**src/rtl/peasant_divider.sv**
```systemverilog
// peasant_divider: 32/16 unsigned restoring divider, one quotient bit per clock.
//
// Ports:
//   clk        rising-edge clock
//   rst        asynchronous active-high reset
//   start      begin a division (sampled only while ready=1)
//   dividend   32-bit unsigned numerator, latched on accept
//   divisor    16-bit unsigned denominator, latched on accept
//   ready      high in IDLE
//   busy       high in RUN
//   done       one-cycle pulse in the DONE cycle, when results update
//   quotient   registered 32-bit quotient
//   remainder  registered 16-bit remainder
//   div_err    registered divide-by-zero flag (only with DIV_ZERO_ERR_EN)
//
// Configuration macro: DIV_ZERO_ERR_EN adds the div_err output.
// A zero divisor skips RUN: quotient=all ones, remainder=dividend[15:0].

module peasant_divider (
    input  logic        clk,
    input  logic        rst,
    input  logic        start,
    input  logic [31:0] dividend,
    input  logic [15:0] divisor,
    output logic        ready,
    output logic        busy,
    output logic        done,
    output logic [31:0] quotient,
    output logic [15:0] remainder
`ifdef DIV_ZERO_ERR_EN
    ,
    output logic        div_err
`endif
);

    localparam int unsigned DW = 32;
    localparam int unsigned VW = 16;
    localparam int unsigned CW = 6;

    typedef enum logic [1:0] {
        S_IDLE = 2'd0,
        S_RUN  = 2'd1,
        S_DONE = 2'd2
    } state_t;

    state_t state_q, state_d;

    // dq_q shifts the dividend out of its top and the quotient bits in at the bottom
    logic [DW-1:0] dq_q;
    logic [VW-1:0] dvs_q;
    logic [VW-1:0] pr_q;
    logic [CW-1:0] cnt_q;

    logic [VW:0]   pr_sh;
    logic [VW:0]   diff;
    logic          ge;
    logic [VW-1:0] pr_step;
    logic [DW-1:0] dq_step;
    logic          last;
    logic          accept;
    logic          div_zero;

    // One restoring step. The 17-bit shifted partial remainder is < 2*divisor,
    // so bit 16 of the difference is set exactly when it is below the divisor.
    always_comb begin
        pr_sh    = {pr_q, dq_q[DW-1]};
        diff     = pr_sh - {1'b0, dvs_q};
        ge       = ~diff[VW];
        pr_step  = ge ? diff[VW-1:0] : pr_sh[VW-1:0];
        dq_step  = {dq_q[DW-2:0], ge};
        last     = (cnt_q == CW'(DW - 1));
        accept   = (state_q == S_IDLE) && start;
        div_zero = (divisor == '0);
    end

    // State register
    always_ff @(posedge clk or posedge rst) begin
        if (rst) begin
            state_q <= S_IDLE;
        end else begin
            state_q <= state_d;
        end
    end

    // Next-state logic
    always_comb begin
        state_d = state_q;
        case (state_q)
            S_IDLE: begin
                if (start) begin
                    state_d = div_zero ? S_DONE : S_RUN;
                end
            end
            S_RUN: begin
                if (last) begin
                    state_d = S_DONE;
                end
            end
            S_DONE:  state_d = S_IDLE;
            default: state_d = S_IDLE;
        endcase
    end

    // Status outputs decoded from the state register
    always_comb begin
        ready = 1'b0;
        busy  = 1'b0;
        done  = 1'b0;
        case (state_q)
            S_IDLE:  ready = 1'b1;
            S_RUN:   busy  = 1'b1;
            S_DONE:  done  = 1'b1;
            default: ready = 1'b0;
        endcase
    end

    // Datapath and result registers; results load on the edge into DONE
    always_ff @(posedge clk or posedge rst) begin
        if (rst) begin
            dq_q      <= '0;
            dvs_q     <= '0;
            pr_q      <= '0;
            cnt_q     <= '0;
            quotient  <= '0;
            remainder <= '0;
`ifdef DIV_ZERO_ERR_EN
            div_err   <= 1'b0;
`endif
        end else begin
            if (accept) begin
                dq_q  <= dividend;
                dvs_q <= divisor;
                pr_q  <= '0;
                cnt_q <= '0;
                if (div_zero) begin
                    quotient  <= '1;
                    remainder <= dividend[VW-1:0];
`ifdef DIV_ZERO_ERR_EN
                    div_err   <= 1'b1;
`endif
                end
            end else if (state_q == S_RUN) begin
                dq_q  <= dq_step;
                pr_q  <= pr_step;
                cnt_q <= cnt_q + CW'(1);
                if (last) begin
                    quotient  <= dq_step;
                    remainder <= pr_step;
`ifdef DIV_ZERO_ERR_EN
                    div_err   <= 1'b0;
`endif
                end
            end
        end
    end

endmodule

```
**config.mk**
```make
export PLATFORM = asap7
export DESIGN_NAME = peasant_divider
export DESIGN_NICKNAME = d
export VERILOG_FILES = /design/src/rtl/peasant_divider.sv
export SDC_FILE = /design/constraint.sdc
export NUM_CORES = 1
export LEC_CHECK = 0
export BUFFER_PORTS_ARGS = -buffer_cell BUFx2_ASAP7_75t_R
export CELL_PAD_IN_SITES_DETAIL_PLACEMENT = 0
export CELL_PAD_IN_SITES_GLOBAL_PLACEMENT = 1
export CORE_MARGIN = 1.5
export CORE_UTILIZATION = 37
export CORNER = BC
export DETAILED_ROUTE_END_ITERATION = 6
export GPL_ROUTABILITY_DRIVEN = 0
export PLACE_DENSITY_LB_ADDON = 0.1
export SLEW_MARGIN = 20
export SYNTH_ARGS = -nofsm -noshare
export SYNTH_HDL_FRONTEND = slang
export SYNTH_SLANG_ARGS = --single-unit
export TNS_END_PERCENT = 100
```
**constraint.sdc**
```tcl
# times in ps, capacitances in fF
create_clock -name clk -period 330 [get_ports clk]
set_input_delay 66 -clock clk [delete_from_list [all_inputs] [get_ports clk]]
set_output_delay 66 -clock clk [all_outputs]
set_load 10 [all_outputs]
```
-- Word level (Yosys, flattened, before mapping)
Index checks and enable logic that the tools add are counted.
- bits in registers: 120
- input bits: 51
- word-level logic and storage cells: 45
- output and inout port bits: 51
- muxes and demuxes: 22
- $add $sub $neg: 2
- bitwise logic cells: 1
- reductions and logical operators: 7
- equality and inequality tests: 6
- operators with widths (cell ; number):
    2-to-1 mux 32 bit ; 6
    2-to-1 mux 16 bit ; 7
    subtractor 17 x 16 -> 17 bit ; 1
    zero test 16 bit ; 1
    2-to-1 mux 6 bit ; 2
    adder 6 x 1 -> 6 bit (second input constant) ; 1
    == test 6 x 5 -> 1 bit (second input constant) ; 1
    2-to-1 mux 2 bit ; 3
    inequality test 2 bit (second input constant) ; 2
    case mux 2 bit (2 select lines) ; 1
    nonzero test 2 bit ; 2
    2-to-1 mux 1 bit ; 3
    AND reduction 3 bit ; 1
    == test 2 x 1 -> 1 bit (second input constant) ; 1
    == test 2 bit (second input constant) ; 1
    zero test 2 bit ; 1
    inequality test 2 x 1 -> 1 bit (second input constant) ; 1
    AND reduction 2 bit ; 1
    logical AND 1 bit ; 1
    inverter 1 bit ; 1

-- Depth between registers and ports, before layout
Gate-level depths: netlist (run 1).
- word-level depth: 5
- gate-level depth with buffers: 11
- gate-level depth less buffers: 10

-- Worst setup path after synthesis (run 1)
Ideal clock, no wire load.
- kind: register to register
- start: register dvs_q[0]
- end: register remainder[11]
- cell stages (with the launch flop): 12
- data arrival time: 288.0 ps
- library setup time: 14.7 ps
- required time: 315.3 ps
- path slack: 27.3 ps
- path buffers: 1
- clock period less this slack: 302.7 ps
- cell sequence: DFFASRHQNx1 > INVx1 > AND2x2 > FAx1 > MAJx2 > OA211x2 > OAI21x1 > NAND2x1 > BUFx6f > OR4x1 > NAND2x1 > OA31x2
- cells in the longest elaborated chain, start to end: 5
- RTL lines (item ; RTL line ; RTL):
    start, declared ; 50 ; logic [VW-1:0] dvs_q;
    start signal, assigned ; 132 ; dvs_q <= divisor;
    subtractor 17 x 16 -> 17 bit ; 67 ; diff = pr_sh - {1'b0, dvs_q};
    2-to-1 mux 16 bit ; 69 ; pr_step = ge ? diff[VW-1:0] : pr_sh[VW-1:0];
    2-to-1 mux 16 bit ; 146 ; if (last) begin
    2-to-1 mux 16 bit ; 142 ; end else if (state_q == S_RUN) begin
    2-to-1 mux 16 bit ; 130 ; if (accept) begin
    end signal, assigned ; 137 ; remainder <= dividend[VW-1:0];
    end signal, assigned ; 148 ; remainder <= pr_step;
    end, declared ; 29 ; output logic [15:0] remainder
Every way passes these cells. The select of a mux whose other input is x is not followed.
A chain may end at the register's enable or synchronous reset.

-- Worst setup path after layout (run 1)
- start: register dvs_q[0]
- end: register remainder[10]
The elaborated chain is that of the path after synthesis.

==> results of run 1 <==
-- worst paths after layout --
path / slack (ps) / cells after the start / to / startpoint
max: 37 / 11 / remainder[10] / dvs_q[0]
min: 14 / 2 / dq_q[21] / dividend[21]
max reg2reg: 37 / 11 / remainder[10] / dvs_q[0]
min reg2reg: 35 / 1 / quotient[19] / dq_q[18]
max in group asynchronous: 222 / 3 / dvs_q[15] / rst
min in group asynchronous: 27 / 2 / quotient[2] / rst
-- cells in the mapped netlist, drive strengths merged, types with 23 or more instances --
library cell  count  area share
AND2             29       0.025
AND3             33       0.027
AO21             76       0.063
AO32             23       0.025
AOI21            33       0.036
AOI22            26       0.036
BUF              50       0.037
DFFASRHQN       120        0.43
INV             120       0.050
NAND2            27       0.022
OA21             25       0.024
OA211            31       0.034
OR2              27       0.022
OR3              24       0.020
-- sequential cells by signal, indices dropped and copies added (netlist names) --
signal,flops
quotient,32
dq_q,32
state_q,2
pr_q,16
cnt_q,6
remainder,16
dvs_q,16
-- power by group through the flow --
stage	clock (W)	sequential, W	combinational [W]
floorplan	0	0.00116	0.00235
global placement	0	0.00119	0.00267
detailed placement	0	0.00119	0.00266
CTS	0.000646	0.00118	0.00267
global route	0.000664	0.00120	0.00278
finish	0.000637	0.00118	0.00267
-- cell type report --
type | count | area [um2]
Clock buffer | 19 | 3.83
Clock inverter | 13 | 2.14
Fill cell | 1578 | 156
Inverter | 120 | 5.31
Multi-Input combinational cell | 472 | 51.4
Sequential cell | 120 | 45.5
Tap cell | 124 | 3.62
Tie cell | 120 | 5.25
Timing Repair Buffer | 129 | 10.2
-- cells by family (layout without fill, tap and decap cells) --
logic type                 Yosys count  count (layout)  synth area share
AOI/OAI and AO/OA                  263             263             0.285
xor gates and xnor gates            24              24            0.0368
adders and majority gates            4               4           0.00563
buffers and inverters              170             281            0.0867
DFF                                120             120             0.429
other                                1             120          0.000412
and+or+nand+nor                    181             181             0.157
-- metal layers --
metal | wire (um) | global-route usage | vias up | share of wire
M3 | 1250 | 0.155 | 429 | 0.46
M1 | - | - | 2969 | -
M2 | 1200 | 0.216 | 4595 | 0.44
M7 | 0 | 0 | - | 0
M4 | 224 | 0.0232 | 69 | 0.082
M6 | 0 | 0 | 0 | 0
M5 | 63 | 0.0172 | 0 | 0.023
-- cells in the final DEF (no fill, tap or decap), types with 3 or more instances in the layout --
cell type    netlist  final
DFFASRHQNx1      120    120
TIEHIx1            1    120
INVx1            118    117
BUFx2             45    101
AO21x1            76     76
AOI21x1           33     33
AND3x1            32     31
OA211x2           31     31
NAND2x1           27     27
AND2x2            27     27
OR2x2             27     27
AOI22x1           26     26
OA21x2            25     25
OR3x1             24     24
AO32x1            22     22
BUFx3              1     22
XNOR2x2           18     18
OR4x1             16     16
BUFx10             0     16
OAI21x1           15     15
NOR2x1            11     11
AO22x1            11     11
AND4x1             8      8
BUFx6f             3      6
AO221x1            5      5
OA31x2             5      5
OA22x2             5      5
XNOR2x1            4      4
OA33x2             4      4
INVx4              0      4
MAJx2              3      3
INVx3              0      3
INVx5              0      3
-- through the flow --
step | total power, W | area (um2)
after floorplan | 0.00351 | 111
after global placement | 0.00386 | 121
after detailed placement | 0.00386 | 121
after CTS | 0.00450 | 127
after global routing | 0.00464 | 127
final | 0.00449 | 127
==> flow_summary.toml, run 1 <==
[run_status]
outcome = "finished clean"

[layout]
drive_gt1_frac = 0.321
antennaDiodeCount = 0
nets = 1032
fin_util = 0.450
final_cell_count_no_fill = 1117
syn_to_final_growth_pct = 19.9

[power]
combPwrFrac = 0.595
switching_share = 0.437
intPower_w = 0.00253
irDropWorstVdd_uv = 6950
pwr-share-seq = 0.263
p_switching_w = 0.00196
powerDensity_mw_per_mm2 = 35300
power.share.clock = 0.142
p_leak_nw = 68.2

[sta]
max_freq_ghz = 3.41
slew_headroom = 0.582
whs_ps = 13.6
setup_viol = 0
worstMarginPinSlew_ps = 134
skew_ps = 4.21
tns_ps = 0
fin_ws_ps = 36.9
final_hold_viol_count = 0
rsz0062_at_grt = "no"
min_period_ps = 293
slew_viol_final = 0
fin_crit_sh = 0.888

[worst_setup_path]
critical_path_class = "flop to flop"
slowest_stage = "DFFASRHQNx1"
cp_num_buf_inv = 2
worstPathRequired_ps = 377
end_kind = "flop"
slowest_delay_ps = 43
path_cells = "INVx1 > AND2x2 > FAx1 > MAJx2 > OA211x2 > OAI21x1 > BUFx3 > AO21x1 > NAND2x1 > AND4x1 > OA33x2"
startpoint_type = "flop"
crit_fanout = 9
critPathArrivalTime_ps = 340
cp_top_family = "compound AO/OA/AOI/OAI gates"

[detailed_routing]
first_pass_iters = 4
drt-initial-drc-count = 183
wirelength_um = 2740
postRouteAntennaNets = 0
drc = 0
vias = 8062
avgViaCountPerCell = 7.22
wl_per_cell_um = 2.45

[die]
boundaryPins = 102
initial_core_util = 0.375
dieArea_um2 = 397
rows = 62
die_w_um = 19.9
fp.coreArea_um2 = 283
die_h_um = 19.9

[min_path]
hold_class = "primary input to flop"

[global_route]
grt_pass1_wl_um = 4090
grt_max_degree = 50
track_usage = 0.0838
grt_pass1_vias = 7213
gr-total-overflow = 0

[logic_synthesis]
async_flop_share = 1.00
synth_flop_cell = "DFFASRHQNx1"
yosysSeqAreaShare = 0.429
syn_area_per_cell_um2 = 0.139
synth_seq_cells = 120
synthesis.area_um2 = 106
synthesis.instances = 763
yosys_warnings = 1
ys_types = 43

[clock_network]
root_buffer = "BUFx4"
clk_pin_slew_worst_paths_ps = 14
cts_buffers = 17
cts.path.max_buffers = 2
postCtsSetupRepairBufs = 0
cts_sinks = 120
htreeDepth = 4
cts_tree = "built"
ctsResizeCount = 0
ctsHoldBuffers = 0
clock_latency_ps = 63

[run]
drv_cap = 0

[placement]
hpwlAfterDp_um = 2020
post-place-ws_ps = 38.6
port_buffers = 101
placed_cells = 1085
(Power assumes the default switching activity.)
==> inputs of run 2 (changes only) <==
--- a/config.mk
+++ b/config.mk
@@ -5,7 +5,7 @@
 export SDC_FILE = /design/constraint.sdc
 export NUM_CORES = 1
 export LEC_CHECK = 0
-export BUFFER_PORTS_ARGS = -buffer_cell BUFx2_ASAP7_75t_R
+export BUFFER_PORTS_ARGS = -buffer_cell BUFx4_ASAP7_75t_R
 export CELL_PAD_IN_SITES_DETAIL_PLACEMENT = 0
 export CELL_PAD_IN_SITES_GLOBAL_PLACEMENT = 1
 export CORE_MARGIN = 1.5
==> run 2 against run 1 <==
First-iteration DRC count fell by 2.2%. Sequential share of layout area fell by 0.45 points. Register-to-register slack got worse by 7 ps. Global-route usage fell by 0.24 points. Sequential power barely moved. Routed wire length fell by 3.2%. Count of clock-buffer cells in the layout did not move. Fmax fell by 5.8%. Combinational power rose by 2%. Clock skew barely moved. Largest power group unchanged.
==> flow_summary.toml, run 2 (same netlist as run 1, synthesis figures left out) <==
[die]
rows = 62
fp.coreArea_um2 = 283
boundaryPins = 102
die_h_um = 19.9
initial_core_util = 0.375
die_w_um = 19.9
dieArea_um2 = 397

[worst_setup_path]
r2r_slack_ps = 30
critical_path_class = "flop to primary output"
reg2reg_depth = 11
end_kind = "primary output"
crit_fanout = 21
startpoint_type = "flop"
critPathArrivalTime_ps = 245
worstPathRequired_ps = 264

[clock_network]
cts_tree = "built"
cts.path.max_buffers = 2
htreeDepth = 4
cts_sinks = 120
clk_pin_slew_worst_paths_ps = 12
cts_buffers = 17
clock_latency_ps = 63
root_buffer = "BUFx4"
postCtsSetupRepairBufs = 0
ctsResizeCount = 0
ctsHoldBuffers = 0

[global_route]
gr-total-overflow = 0
track_usage = 0.0815
grt_use_m4 = 0.0190
grt_pass1_vias = 7148
busiest_layer = "M2"
use_m2 = 0.209
grt_pass1_wl_um = 4040
grt_max_degree = 46
grt_util_m3 = 0.152

[sta]
fin_crit_sh = 0.943
rsz0062_at_grt = "no"
max_freq_ghz = 3.21
tns_ps = 0
worstMarginPinSlew_ps = 152
slew_viol_final = 0
min_period_ps = 311
slew_headroom = 0.526
setup_viol = 0
skew_ps = 4.24
final_hold_viol_count = 0

[layout]
antennaDiodeCount = 0
fillers = 1542
drive_gt1_frac = 0.320
nets = 1030
top_regs = "dq_q x32, quotient x32"
syn_to_final_growth_pct = 21.4
design_area_um2 = 129
final_cell_mix = "DFFASRHQNx1, TIEHIx1, INVx1, BUFx4, AO21x1"

[power]
powerDensity_mw_per_mm2 = 34800
irDropWorstVdd_uv = 7060
p_leak_nw = 72.1

[detailed_routing]
postRouteAntennaNets = 0
vias = 8041
wirelength_um = 2650
drc = 0
drt-initial-drc-count = 179
first_pass_iters = 4
wl_per_cell_um = 2.38
avgViaCountPerCell = 7.21

[placement]
postPlaceCellArea_um2 = 124
port_buffers = 101
hpwlAfterDp_um = 1990

[run_status]
outcome = "finished clean"

[run]
drv_cap = 0

[min_path]
hold_class = "primary input to async pin"
-- run 2: final cells by class --
type / instances / area (um2) / share of cell area
clock inverters: 13 / 1.37 / 0.0106
repair buffers: 127 / 12.9 / 0.0999
well taps: 124 / 3.62 / 0.0281
clock buffers: 19 / 3.51 / 0.0273
multi-input cells: 472 / 51.4 / 0.399
tie cells: 120 / 5.25 / 0.0407
flip-flops and latches: 120 / 45.5 / 0.353
inverters: 120 / 5.31 / 0.0412
-- run 2: path summary, 6_finish.rpt --
| path | start | to |
|---|---|---|
| worst max-delay path | state_q[1] | busy |
| worst min-delay path | rst | quotient[2] |
| worst max register to register | dvs_q[0] | pr_q[3] |
| worst min register to register | dq_q[16] | quotient[17] |
| max in group asynchronous | rst | pr_q[13] |
| min in group clk | dividend[20] | dq_q[20] |
-- run 2: per-stage QoR --
step / util / setup slack (ps) / hold slack (ps) / power [W] / instances
floorplan: - / 27.3 / 37.2 / 0.00351 / 882
global placement: 0.438 / 30.7 / 37.9 / 0.00391 / 1083
detailed placement: 0.438 / 28.6 / 38.2 / 0.00392 / 1083
CTS: 0.455 / 15.4 / 18.7 / 0.00450 / 1115
global route: 0.455 / 7.27 / 17.0 / 0.00464 / 1115
finish: 0.455 / 18.8 / 18.1 / 0.00449 / 1115
-- run 2: report_power, final --
group | switching, W | total [W] | internal, W
Combinational | 0.00142 | 0.00272 | 0.00130
Sequential | 0.000244 | 0.00118 | 0.000938
Clock | 0.000265 | 0.000584 | 0.000318
Total | 0.00193 | 0.00449 | 0.00256
-- run 2: critical path, stage by stage (launching register included) --
cell and delay, ps:
DFFASRHQNx1 54, NAND2x1 24, BUFx3 31, INVx1 32, BUFx4 37
-- run 2: layer usage --
layer / up-vias / wire length (um) / part of all wire
M7: - / 0 / 0
M6: 0 / 0 / 0
M5: 0 / 77 / 0.029
M4: 66 / 180 / 0.068
M3: 399 / 1200 / 0.45
M2: 4612 / 1190 / 0.45
M1: 2964 / - / -
==> inputs of run 3 (changes only) <==
--- a/config.mk
+++ b/config.mk
@@ -8,11 +8,12 @@
 export BUFFER_PORTS_ARGS = -buffer_cell BUFx4_ASAP7_75t_R
 export CELL_PAD_IN_SITES_DETAIL_PLACEMENT = 0
 export CELL_PAD_IN_SITES_GLOBAL_PLACEMENT = 1
-export CORE_MARGIN = 1.5
+export CORE_MARGIN = 2
 export CORE_UTILIZATION = 37
 export CORNER = BC
 export DETAILED_ROUTE_END_ITERATION = 6
 export GPL_ROUTABILITY_DRIVEN = 0
+export GPL_TIMING_DRIVEN = 0
 export PLACE_DENSITY_LB_ADDON = 0.1
 export SLEW_MARGIN = 20
 export SYNTH_ARGS = -nofsm -noshare
==> run 3 against run 2 <==
Clock power about the same. Global-route usage down 0.38 points. Count of clock-buffer cells in the layout unchanged. Combinational power up 2%. First-iteration DRC count up 49%. Setup slack worse by 11 ps. Sequential power about the same. Utilization up 1.0 points. Hold slack worse by 0.21 ps.
==> flow_summary.toml, run 3 (same netlist as run 1, synthesis figures left out) <==
[detailed_routing]
first_pass_iters = 4
vias = 8205
wl_per_cell_um = 2.48
drt-initial-drc-count = 267
avgViaCountPerCell = 7.16
postRouteAntennaNets = 0
drc = 0
wirelength_um = 2840

[clock_network]
root_buffer = "BUFx4"
ctsHoldBuffers = 0
ctsResizeCount = 0
cts.path.max_buffers = 2
cts_tree = "built"
cts_buffers = 17
clock_latency_ps = 64
clk_pin_slew_worst_paths_ps = 13
htreeDepth = 4
cts_sinks = 120

[worst_setup_path]
worstPathRequired_ps = 376
critPathArrivalTime_ps = 368
crit_fanout = 10
endpoint = "pr_q[9]"
crit_start = "pr_q[10]"
end_kind = "flop"
reg2reg_depth = 9
r2r_slack_ps = 8
worstReg2RegEnd = "pr_q[9]"
critical_path_class = "flop to flop"
r2r_start = "pr_q[10]"
startpoint_type = "flop"

[sta]
min_period_ps = 322
setup_viol = 0
max_freq_ghz = 3.11
worstMarginPinSlew_ps = 117
skew_ps = 5.55
final_hold_viol_count = 0
rsz0062_at_grt = "no"
slew_viol_final = 0
slew_headroom = 0.634
whs_ps = 17.9
fin_crit_sh = 0.975

[power]
fin_total_pwr_w = 0.00453
irDropWorstVdd_uv = 7840
p_leak_nw = 74.2
powerDensity_mw_per_mm2 = 34500

[layout]
drive_gt1_frac = 0.340
antennaDiodeCount = 0
top_regs = "dq_q x32, quotient x32"
design_area_um2 = 131
nets = 1061
syn_to_final_growth_pct = 23.7
final_cell_mix = "DFFASRHQNx1, TIEHIx1, INVx1, BUFx4, AO21x1"

[global_route]
grt_pass1_vias = 7189
track_usage = 0.0777
grt_pass1_wl_um = 4240
gr-total-overflow = 0
grt_max_degree = 48

[placement]
hpwlAfterDp_um = 2210
postPlaceCellArea_um2 = 126
port_buffers = 101

[run_status]
outcome = "finished clean"

[die]
rows = 62
die_w_um = 20.9
boundaryPins = 102
die_h_um = 20.9
dieArea_um2 = 438
initial_core_util = 0.376
fp.coreArea_um2 = 282

[run]
drv_cap = 0

[min_path]
hold_class = "primary input to async pin"
-- run 3: cell types whose count changed in the layout (fill, tap and decap cells not counted) --
cell / change
BUFx2: +45
BUFx16f: +2
BUFx4f: +1
AND3x2: -1
AND3x1: +1
INVx4: -1
BUFx3: -15
INVx3: +1
BUFx6f: -2
-- run 3: layer usage --
metal	track usage	vias up	part of all wire	wire (um)
M1	-	3025	-	-
M2	0.194	4669	0.44	1240
M4	0.0216	78	0.073	207
M3	0.147	433	0.46	1310
M5	0.0168	0	0.029	83
M6	0	0	0	0
M7	0	-	0	0
-- run 3: worst max-delay path, stage by stage, from the launching register on --
cell         delay [ps]
DFFASRHQNx1          59
XNOR2x1              27
AND2x4               20
AO32x2               27
AOI211x1             41
NAND2x1              30
BUFx6f               25
OR4x1                34
NAND3x1              16
OA22x2               21
-- run 3: cell type report --
class	count	area, um2
buffer	50	3.92
clock buffer	19	3.51
clock inverter	13	1.36
fill	1610	151
inverter	120	5.31
multi-input combinational	472	51.4
sequential	120	45.5
tap	124	3.62
tie	120	5.25
timing repair buffer	108	11.4
-- run 3: per-stage QoR --
stage / instances / TNS [ps] / setup WS, ps / utilization
2_1_floorplan: 882 / 0 / 27.3 / -
3_3_place_gp: 1107 / -5064 / -57.0 / 0.444
3_5_place_dp: 1109 / -8.90 / -4.65 / 0.447
5_1_grt: 1146 / 0 / 1.81 / 0.465
4_1_cts: 1144 / 0 / 11.5 / 0.465
6_report: 1146 / 0 / 8.16 / 0.465
-- run 3: worst min path at each step --
stage / from / end / slack (ps) / cells after the start
2_1_floorplan: remainder[0] / remainder[0] / 37 / 1
3_3_place_gp: dq_q[19] / quotient[20] / 38 / 1
3_5_place_dp: dq_q[19] / quotient[20] / 38 / 1
4_1_cts: dividend[20] / dq_q[20] / 19 / 2
5_1_grt: dividend[19] / dq_q[19] / 16 / 2
6_report: rst / quotient[1] / 18 / 2
-- run 3: power breakdown --
group	switching, W	internal (W)	leakage, nW	total [W]
combinational	0.00145	0.00133	55.4	0.00277
clock	0.000268	0.000319	4.15	0.000587
sequential	0.000232	0.000938	14.6	0.00117
-- run 3: what timing repair did --
item / in CTS / in global routing
endpoints found under the hold margin: 0 / 0
setup buffers: 3 / 2
pin swaps: 1 / 0
endpoints found under the setup margin: 5 / 1
